`src/rtl/mem_bist_pkg.sv`:
```
// Shared types and the march data pattern for the memory BIST.
package mem_bist_pkg;

  typedef enum logic [2:0] {IDLE, WR, RD, DRAIN, DONE} state_e;

  // Written/expected word: P(a) = a ^ seed, inverted in phase 1; the caller truncates to DW.
  function automatic logic [31:0] pattern(input logic [31:0] addr,
                                          input logic        phase,
                                          input logic [31:0] seed);
    logic [31:0] p;
    p = addr ^ seed;
    return phase ? ~p : p;
  endfunction

endpackage

```
`src/rtl/mem_bist_cmp.sv`:
```
// Read-check pipe: captures (addr, expected) per issued read, compares against mem_q a cycle later.
module mem_bist_cmp
  import mem_bist_pkg::*;
#(
  parameter int AW = 8,
  parameter int DW = 8,
  parameter int EW = 9
) (
  input  logic          clk,
  input  logic          rst,
  input  logic          i_clear,
  input  logic          i_flush,
  input  logic          i_push,
  input  logic [AW-1:0] i_push_addr,
  input  logic [DW-1:0] i_push_exp,
  input  logic [DW-1:0] i_mem_q,
  output logic [EW-1:0] o_err_cnt,
  output logic [AW-1:0] o_first_err_addr
);

  localparam logic [EW-1:0] ONE_E = EW'(1);

  logic          r_vld_p1;
  logic [AW-1:0] r_addr_p1;
  logic [DW-1:0] r_exp_p1;
  logic          w_mis_p2;

  assign w_mis_p2 = r_vld_p1 && (i_mem_q != r_exp_p1);

  // stage p1: issued read address and its expected word
  always_ff @(posedge clk) begin
    r_addr_p1 <= i_push_addr;
    r_exp_p1  <= i_push_exp;
  end

  // stage p2: mem_q is now valid for the p1 entry; accumulate the result
  always_ff @(posedge clk or posedge rst) begin
    if (rst) begin
      r_vld_p1         <= 1'b0;
      o_err_cnt        <= '0;
      o_first_err_addr <= '0;
    end else if (i_clear) begin
      r_vld_p1         <= 1'b0;
      o_err_cnt        <= '0;
      o_first_err_addr <= '0;
    end else if (i_flush) begin
      r_vld_p1 <= 1'b0;
    end else begin
      r_vld_p1 <= i_push;
      if (w_mis_p2) begin
        o_err_cnt <= o_err_cnt + ONE_E;
        if (o_err_cnt == '0) o_first_err_addr <= r_addr_p1;
      end
    end
  end

endmodule

```
`src/rtl/mem_bist.sv`:
```
// March BIST master: write P, read/check P, write ~P, read/check ~P over the whole memory.
module mem_bist
  import mem_bist_pkg::*;
#(
  parameter  int            LEN  = 256,
  parameter  int            DW   = 8,
  parameter  logic [DW-1:0] SEED = 'hA5,
  localparam int            AW   = $clog2(LEN),
  localparam int            EW   = $clog2(2*LEN+1)
) (
  input  logic          clk,
  input  logic          rst,
  input  logic          start,
  input  logic          abort,
  output logic          busy,
  output logic          done,
  output logic          pass,
  output logic [EW-1:0] err_cnt,
  output logic [AW-1:0] first_err_addr,
  output logic [AW-1:0] mem_addr,
  output logic [DW-1:0] mem_d,
  output logic          mem_wr,
  input  logic [DW-1:0] mem_q
);

  localparam logic [AW-1:0] LAST = AW'(LEN - 1);

  state_e        r_state;
  logic          r_phase;
  logic          r_drain;
  logic [AW-1:0] w_addr_next;
  logic [DW-1:0] w_d_next;
  logic [DW-1:0] w_exp;
  logic          w_accept;
  logic          w_push;

  assign w_addr_next = mem_addr + AW'(1);
  assign w_d_next    = DW'(pattern(32'(w_addr_next), r_phase, 32'(SEED)));
  assign w_exp       = DW'(pattern(32'(mem_addr), r_phase, 32'(SEED)));
  assign w_accept    = ((r_state == IDLE) || (r_state == DONE)) && start && !abort;
  assign w_push      = (r_state == RD);

  always_ff @(posedge clk or posedge rst) begin
    if (rst) begin
      r_state  <= IDLE;
      r_phase  <= 1'b0;
      r_drain  <= 1'b0;
      busy     <= 1'b0;
      done     <= 1'b0;
      pass     <= 1'b0;
      mem_addr <= '0;
      mem_d    <= '0;
      mem_wr   <= 1'b0;
    end else if (abort) begin
      r_state  <= IDLE;
      r_phase  <= 1'b0;
      r_drain  <= 1'b0;
      busy     <= 1'b0;
      done     <= 1'b0;
      pass     <= 1'b0;
      mem_addr <= '0;
      mem_d    <= '0;
      mem_wr   <= 1'b0;
    end else begin
      case (r_state)
        IDLE, DONE: begin
          if (start) begin
            r_state  <= WR;
            r_phase  <= 1'b0;
            busy     <= 1'b1;
            done     <= 1'b0;
            pass     <= 1'b0;
            mem_addr <= '0;
            mem_d    <= DW'(pattern(32'd0, 1'b0, 32'(SEED)));
            mem_wr   <= 1'b1;
          end
        end
        WR: begin
          if (mem_addr == LAST) begin
            r_state  <= RD;
            mem_addr <= '0;
            mem_d    <= '0;
            mem_wr   <= 1'b0;
          end else begin
            mem_addr <= w_addr_next;
            mem_d    <= w_d_next;
          end
        end
        RD: begin
          if (mem_addr == LAST) begin
            r_state  <= DRAIN;
            r_drain  <= 1'b0;
            mem_addr <= '0;
          end else begin
            mem_addr <= w_addr_next;
          end
        end
        DRAIN: begin
          // two cycles so the final read reaches the comparator before moving on
          if (!r_drain) begin
            r_drain <= 1'b1;
          end else if (!r_phase) begin
            r_state  <= WR;
            r_phase  <= 1'b1;
            mem_addr <= '0;
            mem_d    <= DW'(pattern(32'd0, 1'b1, 32'(SEED)));
            mem_wr   <= 1'b1;
          end else begin
            r_state <= DONE;
            busy    <= 1'b0;
            done    <= 1'b1;
            pass    <= (err_cnt == '0);
          end
        end
        default: r_state <= IDLE;
      endcase
    end
  end

  mem_bist_cmp #(.AW(AW), .DW(DW), .EW(EW)) u_cmp (
    .clk              (clk),
    .rst              (rst),
    .i_clear          (w_accept),
    .i_flush          (abort),
    .i_push           (w_push),
    .i_push_addr      (mem_addr),
    .i_push_exp       (w_exp),
    .i_mem_q          (mem_q),
    .o_err_cnt        (err_cnt),
    .o_first_err_addr (first_err_addr)
  );

endmodule

```
`config.mk`:
```
export PLATFORM = ihp-sg13g2
export DESIGN_NAME = mem_bist
export DESIGN_NICKNAME = d
export VERILOG_FILES = /design/src/rtl/mem_bist_pkg.sv /design/src/rtl/mem_bist_cmp.sv /design/src/rtl/mem_bist.sv
export SDC_FILE = /design/constraint.sdc
export NUM_CORES = 1
export LEC_CHECK = 0
export BUFFER_PORTS_ARGS = -buffer_cell sg13g2_buf_2
export CORE_MARGIN = 20
export CORE_UTILIZATION = 57
export CTS_BUF_LIST = sg13g2_buf_16
export DETAILED_ROUTE_END_ITERATION = 16
export PLACE_DENSITY = 0.87
export SLEW_MARGIN = 10
export SYNTH_ARGS = -nofsm -noshare
export SYNTH_HDL_FRONTEND = slang
export SYNTH_HIERARCHICAL = 1
export SYNTH_SLANG_ARGS = --single-unit
```
`constraint.sdc`:
```
create_clock -name clk -period 1.7 [get_ports clk]
set_input_delay 0.085 -clock clk [delete_from_list [all_inputs] [get_ports clk]]
set_output_delay 0.085 -clock clk [all_outputs]
set_load 0.005 [all_outputs]
```
`ihp-sg13g2_excerpts/config.mk`:
```
# Some lines of ihp-sg13g2/config.mk
# A value set with ?= is a default, which the design's own settings replace.
export DONT_USE_CELLS += \
sg13g2_lgcp_1 \
sg13g2_sighold \
sg13g2_slgcp_1 \
sg13g2_dfrbp_2
export IO_PLACER_V ?= Metal2
export IO_PLACER_H ?= Metal3
export MIN_ROUTING_LAYER    ?= Metal2
export MAX_ROUTING_LAYER    ?= Metal5
```
`ihp-sg13g2_excerpts/tech.lef`:
```
# Some lines of ihp-sg13g2/lef/sg13g2_tech.lef
LAYER Metal1
  TYPE ROUTING ;
  DIRECTION HORIZONTAL ;
  PITCH 0.42 ;
  WIDTH 0.16 ;
END Metal1
LAYER Metal2
  TYPE ROUTING ;
  DIRECTION VERTICAL ;
  PITCH 0.48 ;
  WIDTH 0.20 ;
END Metal2
LAYER Metal3
  TYPE ROUTING ;
  DIRECTION HORIZONTAL ;
  PITCH 0.42 ;
  WIDTH 0.20 ;
END Metal3
LAYER Metal4
  TYPE ROUTING ;
  DIRECTION VERTICAL ;
  PITCH 0.48 ;
  WIDTH 0.20 ;
END Metal4
LAYER Metal5
  TYPE ROUTING ;
  DIRECTION HORIZONTAL ;
  PITCH 0.42 ;
  WIDTH 0.20 ;
END Metal5
# Some lines of ihp-sg13g2/lef/sg13g2_stdcell.lef
SITE CoreSite
  CLASS CORE ;
  SIZE 0.48 BY 3.78 ;
END CoreSite
```
`ihp-sg13g2_excerpts/setRC.tcl`:
```
# Some lines of ihp-sg13g2/setRC.tcl
# kohm/um and pF/um, for estimates until the routed wires are extracted.
set_layer_rc -layer Metal2 -resistance 2.53519E-03 -capacitance 1.69121E-04
set_layer_rc -layer Metal3 -resistance 1.54329E-03 -capacitance 1.82832E-04
set_layer_rc -layer Metal4 -resistance 6.31424E-04 -capacitance 1.66454E-04
set_layer_rc -layer Metal5 -resistance 6.84051E-04 -capacitance 8.57431E-05
set_wire_rc -signal -resistance 2.07259E-03 -capacitance 1.73072E-04
set_wire_rc -clock -resistance 2.48603E-03 -capacitance 1.44812E-04
```
`ihp-sg13g2_excerpts/cells.lib`:
```
/* Parts of the Liberty data used for synthesis and timing (excerpt, values as in the source). It
   holds, for a selection of cell families, the type with the most total area after synthesis of the
   first run. It also covers part of the worst setup path after layout of the first run. Delay
   tables are given for some arcs of that path, cut to the rows and columns near its slews and
   loads. Other cells, attributes and tables are omitted. */
/* ihp-sg13g2/lib/sg13g2_stdcell_typ_1p20V_25C.lib */
library (sg13g2_stdcell_typ_1p20V_25C) {
  delay_model : table_lookup;
  capacitive_load_unit (1,pf);
  leakage_power_unit : "1pW";
  time_unit : "1ns";
  voltage_unit : "1V";
  nom_temperature : 25;
  nom_voltage : 1.2;
  operating_conditions (sg13g2_stdcell_typ_1p20V_25C) {
    process : 1;
    temperature : 25;
    voltage : 1.2;
  }
  lu_table_template (TIMING_DELAY_7x7ds1) {
    variable_1 : input_net_transition;
    variable_2 : total_output_net_capacitance;
  }
  cell (sg13g2_a21oi_1) {
    area : 9.072;
    cell_leakage_power : 114.477;
    pin (Y) {
      direction : "output";
      function : "!((A1*A2)+B1)";
    }
    pin (A1) {
      direction : "input";
      capacitance : 0.00301392;
    }
    pin (A2) {
      direction : "input";
      capacitance : 0.00304949;
    }
    pin (B1) {
      direction : "input";
      capacitance : 0.00287829;
    }
  }
  cell (sg13g2_and2_1) {
    area : 9.072;
    pin (X) {
      direction : "output";
      function : "(A*B)";
      timing () {
        related_pin : "B";
        timing_sense : positive_unate;
        timing_type : combinational;
        cell_rise (TIMING_DELAY_7x7ds1) {
          index_1 ("0.174, 0.3294");
          index_2 ("0.001, 0.0234");
          values ( \
            "0.12286, 0.19369", \
            "0.153264, 0.226618" \
          );
        }
      }
    }
    pin (A) {
      direction : "input";
      capacitance : 0.00254256;
    }
    pin (B) {
      direction : "input";
      capacitance : 0.00253612;
    }
  }
  cell (sg13g2_buf_1) {
    area : 7.2576;
    pin (X) {
      direction : "output";
      function : "A";
      timing () {
        related_pin : "A";
        timing_sense : positive_unate;
        timing_type : combinational;
        cell_rise (TIMING_DELAY_7x7ds1) {
          index_1 ("0.0186, 0.0966, 0.174, 0.3294");
          index_2 ("0.0234, 0.039, 0.0648");
          values ( \
            "0.115315, 0.158891, 0.230819", \
            "0.149228, 0.192875, 0.26469", \
            "0.170779, 0.214343, 0.286279", \
            "0.202704, 0.246186, 0.317797" \
          );
        }
      }
    }
    pin (A) {
      direction : "input";
      capacitance : 0.00226339;
    }
  }
  cell (sg13g2_dfrbpq_1) {
    area : 48.9888;
    cell_leakage_power : 510.516;
    pin (Q) {
      direction : "output";
      function : "IQ";
      timing () {
        related_pin : "CLK";
        timing_sense : non_unate;
        timing_type : rising_edge;
        cell_rise (TIMING_DELAY_7x7ds1) {
          index_1 ("0.0186, 0.0966");
          index_2 ("0.001, 0.0234");
          values ( \
            "0.156312, 0.221556", \
            "0.193883, 0.259702" \
          );
        }
      }
    }
    pin (CLK) {
      direction : "input";
      capacitance : 0.00276968;
    }
    pin (D) {
      direction : "input";
      capacitance : 0.00141962;
    }
    pin (RESET_B) {
      direction : "input";
      capacitance : 0.00508666;
    }
    ff (IQ,IQN) {
      clear : "RESET_B'";
      clocked_on : "CLK";
      next_state : "D";
    }
  }
  cell (sg13g2_inv_1) {
    area : 5.4432;
    pin (Y) {
      direction : "output";
      function : "!(A)";
      timing () {
        related_pin : "A";
        timing_sense : negative_unate;
        timing_type : combinational;
        cell_fall (TIMING_DELAY_7x7ds1) {
          index_1 ("0.0186, 0.0966, 0.174, 0.3294");
          index_2 ("0.001, 0.0234");
          values ( \
            "0.0198838, 0.0721482", \
            "0.0396842, 0.11785", \
            "0.0504068, 0.151895", \
            "0.0639681, 0.20284" \
          );
        }
      }
    }
    pin (A) {
      direction : "input";
      capacitance : 0.00286745;
    }
  }
  cell (sg13g2_nand4_1) {
    area : 10.8864;
    pin (Y) {
      direction : "output";
      function : "!(A*B*C*D)";
      timing () {
        related_pin : "A";
        timing_sense : negative_unate;
        timing_type : combinational;
        cell_fall (TIMING_DELAY_7x7ds1) {
          index_1 ("0.0186, 0.0966");
          index_2 ("0.001, 0.0234");
          values ( \
            "0.0571422, 0.23621", \
            "0.0832838, 0.269501" \
          );
        }
      }
    }
    pin (A) {
      direction : "input";
      capacitance : 0.00287103;
    }
    pin (B) {
      direction : "input";
      capacitance : 0.00301034;
    }
    pin (C) {
      direction : "input";
      capacitance : 0.00302907;
    }
    pin (D) {
      direction : "input";
      capacitance : 0.00299934;
    }
  }
  cell (sg13g2_nor3_1) {
    area : 9.072;
    pin (Y) {
      direction : "output";
      function : "!(A+B+C)";
      timing () {
        related_pin : "A";
        timing_sense : negative_unate;
        timing_type : combinational;
        cell_rise (TIMING_DELAY_7x7ds1) {
          index_1 ("0.0186, 0.0966");
          index_2 ("0.0234, 0.039");
          values ( \
            "0.275602, 0.412142", \
            "0.302984, 0.439952" \
          );
        }
      }
    }
    pin (A) {
      direction : "input";
      capacitance : 0.00301098;
    }
    pin (B) {
      direction : "input";
      capacitance : 0.00302226;
    }
    pin (C) {
      direction : "input";
      capacitance : 0.00289876;
    }
  }
  cell (sg13g2_o21ai_1) {
    area : 9.072;
    cell_leakage_power : 126.64;
    pin (Y) {
      direction : "output";
      function : "!((A1+A2)*B1)";
    }
    pin (A1) {
      direction : "input";
      capacitance : 0.00337155;
    }
    pin (A2) {
      direction : "input";
      capacitance : 0.0033406;
    }
    pin (B1) {
      direction : "input";
      capacitance : 0.00320963;
    }
  }
}
```
# [The excerpt's cells in the synthesized netlist of the first run]
[synth_cell_usage] cell="dfrbpq_1" count=60 total_area_um2=2939.3
[synth_cell_usage] cell="a21oi_1" count=27 total_area_um2=244.9
[synth_cell_usage] cell="o21ai_1" count=24 total_area_um2=217.7
[synth_cell_usage] cell="inv_1" count=20 total_area_um2=108.9
[synth_cell_usage] cell="nor3_1" count=7 total_area_um2=63.5
[synth_cell_usage] cell="and2_1" count=6 total_area_um2=54.4
[synth_cell_usage] cell="nand4_1" count=4 total_area_um2=43.5
[synth_cell_usage] cell="buf_1" count=4 total_area_um2=29.0
[synth_cell_usage] cell="types not in the excerpt (29)" count=154 total_area_um2=1821.2
[synth_cell_usage] cell="all cells" count=306 total_area_um2=5522.6

# [Cell delays on the worst setup path of the routed design of the first run]
# Extracted parasitics: loads include the wires, and delays are computed at the effective capacitance, not at the whole load.
[layout_path_start] path_type="register to register" launch_clk_at_ns=0.2092
[layout_path_arcs] cell="dfrbpq_1" pins="CLK to Q" edge_in_out="rise to rise" input_wire_delay_ns=0.0000 input_slew_ns=0.0221 fanout=3 load_cap_pF=0.0100 arc_delay_ns=0.1843 t_out_ns=0.3935
[layout_path_arcs] cell="buf_1" pins="A to X" edge_in_out="rise to rise" input_wire_delay_ns=0.0001 input_slew_ns=0.0501 fanout=7 load_cap_pF=0.0315 arc_delay_ns=0.1515 t_out_ns=0.5450
[layout_path_arcs] cell="buf_1" pins="A to X" edge_in_out="rise to rise" input_wire_delay_ns=0.0003 input_slew_ns=0.1340 fanout=6 load_cap_pF=0.0315 arc_delay_ns=0.1821 t_out_ns=0.7275
[layout_path_arcs] cell="inv_1" pins="A to Y" edge_in_out="rise to fall" input_wire_delay_ns=0.0001 input_slew_ns=0.1343 fanout=4 load_cap_pF=0.0169 arc_delay_ns=0.1083 t_out_ns=0.8360
[layout_path_arcs] cell="nor3_1" pins="A to Y" edge_in_out="fall to rise" input_wire_delay_ns=0.0002 input_slew_ns=0.0837 fanout=4 load_cap_pF=0.0234 arc_delay_ns=0.2985 t_out_ns=1.1346
[layout_path_arcs] cell="and2_1" pins="B to X" edge_in_out="rise to rise" input_wire_delay_ns=0.0005 input_slew_ns=0.3197 fanout=2 load_cap_pF=0.0106 arc_delay_ns=0.1827 t_out_ns=1.3178
[layout_path_arcs] cell="nand4_1" pins="A to Y" edge_in_out="rise to fall" input_wire_delay_ns=0.0001 input_slew_ns=0.0599 fanout=1 load_cap_pF=0.0054 arc_delay_ns=0.1064 t_out_ns=1.4243
[layout_path_arcs] cell="o21ai_1" pins="A2 to Y" edge_in_out="fall to rise" input_wire_delay_ns=0.0001 input_slew_ns=0.1038 fanout=1 load_cap_pF=0.0024 arc_delay_ns=0.1003 t_out_ns=1.5247
[layout_path_end] arrival_ns=1.5247 required_ns=1.7723 path_slack_ns=0.2476

==> impl_metrics.csv, run 1 <==
group,metric,value,unit
timing,post-route-period-util,85.4,%
synth,ys_seq_elements,60,
timing,setup_ws,0.248,ns
power,internal_power,3700,µW
power,p_leak,0.201,µW
die,die_w,138,µm
routing,vias,2440,
die,num_rows,25,
power,pwr-share-comb,9.6,%
routing,drtIter0Drc,117,
power,ir_worst_vdd,0.00890,V
die,start_util,59.7,%
die,core,9250,µm²
die,pin_count,50,
synth,synthCells,306,
status,status,"finished, violations left",
synth,syn-cell-area,5520,µm²
final_layout,n_antenna_cell,0,
grt,track_usage,7.27,%
routing,totalWireLength,9870,µm
timing,tightest_slew,0.320,ns
final_layout,layout.cells.most_common,"dfrbpq_1",
cts,cts-resized-gates,0,
status,violations,"max-fanout violations",
final_layout,layout_common_cells,"dfrbpq_1 (60), buf_2 (51), a21oi_1 (27)",
timing,setup_viol,0,
timing,max_freq,689,MHz
place,pre_cts_ws,0.298,ns
final_layout,stdcell_count,403,
final_layout,area_delta_synth_final,23.4,%
timing,rsz0062_at_grt,"false",
final_layout,drive_gt1_share,21.3,%
timing,min_period,1.45,ns
cts,postCtsSetupRepairBufs,0,
cts,cts_buffers,17,
grt,grt-ovfl-total,0,
die,die_h,138,µm
timing,skew,0.00682,ns
routing,wl_per_cell,24.5,µm
place,placed_cell_area,6020,µm²
worst_setup_path,crit_required,1.77,ns
cts,htree_levels,4,
power,p_sw,815,µW
cts,cts_hold_buffers,0,
cts,root_buffer,"buf_16",
timing,fin_tns_setup,0,ns
final_layout,final_area,6810,µm²
grt,grt_pass1_vias,2398,
cts,cts_max_path_buffers,2,
routing,drc,0,
grt,grt_start_max_net_pins,17,
worst_setup_path,cp-end-kind,"flop",
timing,final_max_slew_viol_count,0,
final_layout,fill_cells,415,
place,dp.cells,382,
job,drv_cap,0,
synth,synth_cell_types,37,
worst_setup_path,worstSetupStartpointType,"flop",
worst_setup_path,critPathMaxFanout,7,
cts,clkLatencyLatePin,0.21,ns
grt,grt_pass1_wl,15600,µm
timing,drv_fanout,1,
cts,cts_tree,"built",
place,detailed_place_hpwl,7250,µm
synth,postSynthAreaPerCell,18.0,µm²
die,dieArea,19200,µm²
routing,metal2Wirelength,5500,µm
worst_setup_path,cp_data_arrival_time,1.52,ns
min_path,holdCritPathClass,"input port to flop",
timing,finalHoldViolCount,0,
die,n_tap_cell,0,
cts,clk_pin_slew,0.02,ns
routing,drt_pre_antenna_iters,4,
power,seqPwrFrac,47.1,%
final_layout,multiInputGateArea,2220,µm²
timing,slew_headroom,87.2,%
final_layout,nNetsFinal,413,
routing,metal4_length,271,µm
cts,cts_sinks,60,
place,io_buffers,49,
synth,ys.warnings.count,4,
power,swShare,18.0,%
worst_setup_path,path_class,"flop to flop",
grt,antenna_found_initial,0,
power,power.density,663,nW/µm²
routing,vias_per_cell,6.05,
final_layout,regArea,2940,µm²
routing,wl_metal3,4100,µm
synth,ys_seq_area_share,53.2,%
place,routabilityCongestion,0.493,
power,p_clk_share,43.3,%
routing,final_antenna_net_count,0,
==> flip-flops by register name, indices dropped and copies added (netlist names), 3 cells and up <==
| register | count |
|---|---|
| mem_addr | 8 |
| mem_d | 8 |
| r_state | 3 |
| u_cmp/o_err_cnt | 10 |
| u_cmp/o_first_err_addr | 8 |
| u_cmp/r_addr_p1 | 8 |
| u_cmp/r_exp_p1 | 8 |
==> metal layers <==
metal / up-vias / GRT usage (%) / share of wire, %
Metal4: 0 / 0 / 2.7
Metal3: 60 / 10.9 / 41
Metal5: - / 0 / 0
Metal1: 1266 / - / -
Metal2: 1114 / 19.2 / 56
==> path summary, 6_finish.rpt <==
| check | slack (ns) | start | end | depth (start not counted) |
|---|---|---|---|---|
| max in group asynchronous | 1.04 | rst | u_cmp/o_first_err_addr[7] | 4 |
| max | 0.25 | r_state[1] | pass | 7 |
| min reg2reg | 0.22 | mem_addr[7] | u_cmp/r_addr_p1[7] | 0 |
| min in group asynchronous | 0.16 | rst | r_state[1] | 2 |
| min | 0.08 | abort | u_cmp/r_vld_p1 | 2 |
| max reg2reg | 0.25 | r_state[1] | pass | 7 |
==> power groups by stage <==
| stage | Combinational (µW) | Sequential [µW] | Clock (µW) |
|---|---|---|---|
| 2_1_floorplan | 272 | 2150 | 0 |
| 3_3_place_gp | 409 | 2140 | 0 |
| 3_5_place_dp | 423 | 2140 | 0 |
| 4_1_cts | 431 | 2130 | 1970 |
| 5_1_grt | 474 | 2140 | 2030 |
| 6_report | 432 | 2130 | 1960 |
==> synthesized netlist by cell type <==
cell | instances | area [µm²]
nor3_1 | 7 | 63.5
nand3b_1 | 2 | 25.4
nand2b_1 | 17 | 154
buf_4 | 1 | 14.5
or3_2 | 5 | 72.6
and3_2 | 1 | 12.7
dfrbpq_1 | 60 | 2940
buf_16 | 1 | 45.4
nand4_1 | 4 | 43.5
nand3_1 | 2 | 18.1
nand2_1 | 21 | 152
a21o_2 | 1 | 14.5
nor2_2 | 1 | 10.9
a21o_1 | 5 | 63.5
a21oi_2 | 2 | 29.0
nor2b_1 | 8 | 72.6
buf_1 | 4 | 29.0
nor2b_2 | 1 | 12.7
nor4_2 | 2 | 43.5
and4_1 | 2 | 29.0
xor2_1 | 15 | 218
mux2_1 | 5 | 90.7
xnor2_1 | 11 | 160
nand2_2 | 1 | 10.9
or3_1 | 1 | 12.7
a22oi_1 | 11 | 119
nor4_1 | 5 | 54.4
buf_2 | 2 | 18.1
tiehi | 1 | 7.26
inv_1 | 20 | 109
nor2_1 | 19 | 138
and2_1 | 6 | 54.4
a21oi_1 | 27 | 245
buf_8 | 6 | 142
a221oi_1 | 1 | 14.5
o21ai_1 | 24 | 218
nor3_2 | 4 | 65.3
==> cells by family after synthesis <==
kind of cell	synth area share, %
simple gates	19.0
compound gates	12.7
flops	53.2
buf+inv	6.47
xor+xnor	6.83
mux	1.64
other cells	0.131
==> final cells by class <==
class / instances / share of cell area [%]
tie: 16 / 1.70
inverter: 20 / 1.60
sequential: 60 / 43.1
clock buffer: 17 / 11.3
clock inverter: 4 / 0.320
multi-input combinational: 211 / 32.6
timing repair buffer: 75 / 9.35
==> stage by stage <==
stage          hold WS, ns  total power (µW)  utilization (%)
2_1_floorplan        0.143              2420                -
3_3_place_gp         0.214              2550             65.1
3_5_place_dp         0.221              2570             65.1
4_1_cts             0.0674              4530             73.6
5_1_grt             0.0728              4640             73.6
6_report            0.0771              4520             73.6
==> critical path: stages (launching register included) <==
cell	delay, ns
dfrbpq_1	0.18
buf_1	0.15
buf_1	0.18
inv_1	0.11
nor3_1	0.30
and2_1	0.18
nand4_1	0.11
o21ai_1	0.10
Power figures use the tool's default switching activity.
==> inputs of run 2 (changes only) <==
CELL_PAD_IN_SITES_DETAIL_PLACEMENT = 0   (was not set)
CELL_PAD_IN_SITES_GLOBAL_PLACEMENT = 1   (was not set)
CORE_UTILIZATION = 47   (was 57)
CTS_BUF_LIST = sg13g2_buf_8   (was sg13g2_buf_16)
PLACE_DENSITY = 0.88   (was 0.87)
REMOVE_ABC_BUFFERS = 1   (was not set)
==> run 2 against run 1 <==
Compared with the run above:
- the flow still finishes with violations (max-fanout violations)
- final area fell by 5.6%
- first-iteration DRC count rose by 9.4%
- via count is 4.3% lower
- fmax is 1.2% higher
- sequential cell count did not move
- critical path type unchanged
- highest routed layer unchanged
==> impl_metrics.csv, run 2 (synthesis gave the netlist of run 1 again) <==
group,metric,value,unit
final_layout,layout.cells.most_common,"dfrbpq_1",
worst_setup_path,regToRegSetupSlack,0.27,ns
worst_setup_path,r2r_end,"mem_wr",
min_path,hold_depth,2,
worst_setup_path,reg2reg_depth,7,
grt,grt_start_max_net_pins,17,
job,drv_cap,0,
cts,cts_tree,"built",
die,pin_count,50,
die,core,11000,µm²
routing,drt_pre_antenna_iters,4,
timing,final_max_slew_viol_count,0,
power,p_leak,0.323,µW
timing,max_freq,697,MHz
routing,wl_per_cell,23.8,µm
final_layout,nNetsFinal,412,
worst_setup_path,crit_required,1.79,ns
worst_setup_path,rr_startpoint,"r_state[0]",
routing,wl_metal3,4220,µm
timing,setup_viol,0,
cts,cts_max_path_buffers,2,
routing,metal4_length,160,µm
cts,root_buffer,"buf_8",
grt,grt_pass1_vias,2418,
power,power,3680,µW
grt,antenna_found_initial,0,
place,pre_cts_ws,0.311,ns
final_layout,n_antenna_cell,0,
final_layout,layout_common_cells,"dfrbpq_1 (60), buf_2 (50), a21oi_1 (27)",
place,io_buffers,49,
cts,cts_hold_buffers,0,
min_path,holdCritPathClass,"input port to flop",
status,violations,"max-fanout violations",
die,die_w,148,µm
grt,grt-ovfl-total,0,
cts,htree_levels,4,
die,die_h,148,µm
routing,final_antenna_net_count,0,
timing,fin_tns_setup,0,ns
final_layout,fill_cells,592,
timing,skew,0.00321,ns
routing,vias,2334,
min_path,hold_path_end,"r_phase",
routing,drtIter0Drc,128,
cts,cts_sinks,60,
die,start_util,50.1,%
worst_setup_path,crit_start,"r_state[0]",
timing,tightest_slew,0.285,ns
timing,drv_fanout,1,
timing,min_period,1.43,ns
min_path,min_from,"abort",
grt,track_usage,6.31,%
die,n_tap_cell,0,
timing,post-route-period-util,84.4,%
cts,clkLatencyLatePin,0.22,ns
worst_setup_path,path_class,"flop to flop",
place,detailed_place_hpwl,7380,µm
worst_setup_path,cp_data_arrival_time,1.53,ns
die,dieArea,22000,µm²
final_layout,drive_gt1_share,21.1,%
routing,routed.top_layer,"Metal4",
final_layout,largest_reg_flops,10,
timing,setup_ws,0.265,ns
grt,grt_pass1_wl,15300,µm
timing,rsz0062_at_grt,"false",
final_layout,top_register,"u_cmp/o_err_cnt",
power,power.density,572,nW/µm²
timing,slew_headroom,88.6,%
cts,cts-resized-gates,0,
timing,finalHoldViolCount,0,
place,routabilityCongestion,0.485,
routing,drc,0,
final_layout,final_util,58.4,%
routing,metal2Wirelength,5210,µm
routing,vias_per_cell,5.81,
place,dp.cells,381,
worst_setup_path,critPathMaxFanout,8,
routing,totalWireLength,9590,µm
power,ir_worst_vdd,0.00618,V
final_layout,area_delta_synth_final,16.5,%
cts,postCtsSetupRepairBufs,0,
die,num_rows,27,
final_layout,stdcell_count,402,
status,status,"finished, violations left",
worst_setup_path,cp-end-kind,"flop",
worst_setup_path,worstSetupStartpointType,"flop",
cts,clk_pin_slew,0.03,ns
cts,cts_buffers,17,
-- run 2: layer usage --
metal,vias to the layer above,track usage [%]
Metal4,0,0
Metal2,1033,16.4
Metal5,-,0
Metal3,37,9.70
Metal1,1264,-
-- run 2: through the flow --
step                      hold WS [ns]  cell area, µm²
after floorplan                  0.138            5380
after global placement           0.258            6010
after detailed placement         0.262            6010
after CTS                       0.0528            6430
after global routing            0.0586            6430
final                           0.0519            6430
-- run 2: worst max-delay path: stages, from the launching register on --
cell and delay, ns:
dfrbpq_1 0.24, buf_1 0.13, nor3_1 0.21, a21oi_1 0.13
a21oi_1 0.25, buf_1 0.20, o21ai_1 0.10, o21ai_1 0.05
-- run 2: power by group --
part | switching (µW) | internal (µW)
combinational | 247 | 178
clock | 393 | 732
sequential | 52.9 | 2080
-- run 2: area by class of cell --
class	count	area, µm²	area share, %
Inverter	20	109	1.69
Tie cell	16	116	1.80
Timing Repair Buffer	74	628	9.76
Clock buffer	17	401	6.23
Sequential cell	60	2940	45.7
Clock inverter	4	21.8	0.338
Multi-Input combinational cell	211	2220	34.5
-- run 2: how the worst max path moves through the flow --
| stage | endpoint | slack (ns) | cells past startpoint |
|---|---|---|---|
| after global placement | mem_wr | 0.42 | 7 |
| after global routing | mem_wr | 0.15 | 7 |
| after floorplan | u_cmp/o_err_cnt[5] | 0.05 | 3 |
| after detailed placement | mem_wr | 0.31 | 7 |
| final | mem_wr | 0.27 | 7 |
| after CTS | mem_wr | 0.28 | 7 |
==> inputs of run 3 (changes only) <==
CORE_UTILIZATION = 42   (was 47)
PLACE_DENSITY = 0.83   (was 0.88)
clock period = 1.2 ns   (was 1.7 ns; I/O delays follow)
==> run 3 against run 2 <==
Compared with the run above:
- the flow still finishes with violations (max-fanout violations)
- final area rose by 3.8%
- first-iteration DRC count up 16%
- sequential power up 41%
- utilization down 5.0 points
- largest power group unchanged
- highest routed layer unchanged
- clock power increased by 43%
- sequential cell count is the same
- cell count grew 6.2%
- critical endpoint is now u_cmp/o_err_cnt[9]
==> impl_metrics.csv, run 3 (synthesis gave the netlist of run 1 again) <==
group,metric,value,unit
power,ir_worst_vdd,0.0215,V
min_path,hold_path_end,"u_cmp/r_vld_p1",
routing,drt_pre_antenna_iters,4,
timing,final_max_slew_viol_count,0,
place,io_buffers,49,
worst_setup_path,path_class,"flop to flop",
place,routabilityCongestion,0.478,
cts,cts_buffers,17,
cts,clkLatencyLatePin,0.22,ns
final_layout,drive_gt1_share,23.7,%
final_layout,largest_reg_flops,10,
timing,slew_headroom,90.3,%
power,p_leak,0.396,µW
die,num_rows,29,
status,status,"finished, violations left",
timing,drv_fanout,1,
cts,cts_tree,"built",
die,n_tap_cell,0,
worst_setup_path,critPathMaxFanout,6,
grt,grt_pass1_wl,16000,µm
die,die_w,155,µm
grt,track_usage,6.02,%
grt,grt_pass1_vias,2557,
timing,post-route-period-util,93.4,%
cts,cts_hold_buffers,0,
die,core,12500,µm²
power,internal_power,4270,µW
final_layout,area_delta_synth_final,20.9,%
worst_setup_path,rr_startpoint,"u_cmp/o_err_cnt[0]",
timing,tightest_slew,0.243,ns
routing,wl_per_cell,23.8,µm
worst_setup_path,reg2reg_depth,6,
grt,grt-ovfl-total,0,
timing,min_period,1.12,ns
power,p_sw,995,µW
die,pin_count,50,
worst_setup_path,crit_required,1.30,ns
timing,finalHoldViolCount,0,
worst_setup_path,worstSetupStartpointType,"flop",
cts,htree_levels,4,
routing,final_antenna_net_count,0,
power,p_clk_share,30.4,%
worst_setup_path,regToRegSetupSlack,0.08,ns
cts,cts_max_path_buffers,2,
status,violations,"max-fanout violations",
worst_setup_path,cp_data_arrival_time,1.22,ns
timing,skew,0.00430,ns
timing,max_freq,892,MHz
routing,drc,0,
timing,setup_ws,0.0787,ns
routing,drtIter0Drc,149,
grt,grt_start_max_net_pins,17,
die,dieArea,23900,µm²
power,swShare,18.9,%
min_path,min_from,"abort",
worst_setup_path,cp-end-kind,"flop",
final_layout,n_antenna_cell,0,
final_layout,top_register,"u_cmp/o_err_cnt",
power,pwr-share-comb,12.4,%
cts,root_buffer,"buf_8",
cts,clk_pin_slew,0.03,ns
worst_setup_path,r2r_end,"u_cmp/o_err_cnt[9]",
min_path,hold_depth,3,
final_layout,nNetsFinal,437,
die,start_util,44.1,%
routing,totalWireLength,10200,µm
cts,cts_sinks,60,
power,power.density,788,nW/µm²
routing,vias_per_cell,5.76,
power,seqPwrFrac,57.2,%
final_layout,layout_common_cells,"buf_2 (61), dfrbpq_1 (60), buf_1 (36)",
die,die_h,155,µm
grt,antenna_found_initial,0,
job,drv_cap,0,
timing,final.hold.worst_slack,0.110,ns
place,pre_cts_ws,0.0407,ns
final_layout,layout.cells.most_common,"buf_2",
timing,setup_viol,0,
routing,vias,2460,
min_path,holdCritPathClass,"input port to flop",
place,detailed_place_hpwl,7810,µm
run 3: cell type report:
class / instances / area, µm²
Clock inverter: 4 / 21.8
Inverter: 20 / 109
Tie cell: 16 / 116
Clock buffer: 17 / 401
Fill cell: 730 / 5840
Timing Repair Buffer: 99 / 853
Multi-Input combinational cell: 211 / 2240
Sequential cell: 60 / 2940
run 3: metal layers:
metal | GRT usage [%] | wire length [µm] | up-vias
Metal1 | - | - | 1316
Metal4 | 0 | 241 | 0
Metal2 | 15.4 | 5610 | 1099
Metal3 | 9.39 | 4330 | 45
Metal5 | 0 | 0 | -
run 3: how the worst max path moves through the flow:
stage                        from                   endpoint  slack [ns]  cells after the start
6_report       u_cmp/o_err_cnt[0]         u_cmp/o_err_cnt[9]        0.08                      6
5_1_grt        u_cmp/o_err_cnt[0]         u_cmp/o_err_cnt[9]      -0.004                      6
4_1_cts        u_cmp/o_err_cnt[3]  u_cmp/o_first_err_addr[2]        0.04                      6
3_5_place_dp   u_cmp/o_err_cnt[3]  u_cmp/o_first_err_addr[5]        0.04                      6
3_3_place_gp   u_cmp/o_err_cnt[3]  u_cmp/o_first_err_addr[5]        0.08                      6
2_1_floorplan          r_state[0]         u_cmp/o_err_cnt[5]       -0.45                      3
run 3: worst max-delay path, stage by stage (launching register included):
cell	delay, ns
dfrbpq_1	0.18
buf_1	0.15
nand4_1	0.17
nor3_2	0.13
nand2_2	0.11
nor3_2	0.10
mux2_1	0.17
run 3: power by group through the flow:
stage / sequential [µW] / clock [µW] / combinational [µW]
floorplan: 3050 / 0 / 325
global placement: 3030 / 0 / 634
detailed placement: 3040 / 0 / 644
CTS: 3010 / 1630 / 654
global route: 3030 / 1720 / 737
finish: 3010 / 1600 / 654
run 3: what timing repair did:
item	in CTS	in global routing
resized for setup	0	8
endpoints found under the setup margin	0	12
setup buffers	0	1
run 3: per-stage QoR:
stage                     util [%]  power [µW]  cell area, µm²  cells  setup TNS, ns
after global routing          53.3        5480            6680    427       -0.00407
after CTS                     53.0        5290            6640    426              0
after detailed placement      49.7        3680            6220    405              0
after floorplan                  -        3380            5380    307          -6.91
final                         53.3        5260            6680    427              0
after global placement        49.7        3660            6220    405              0
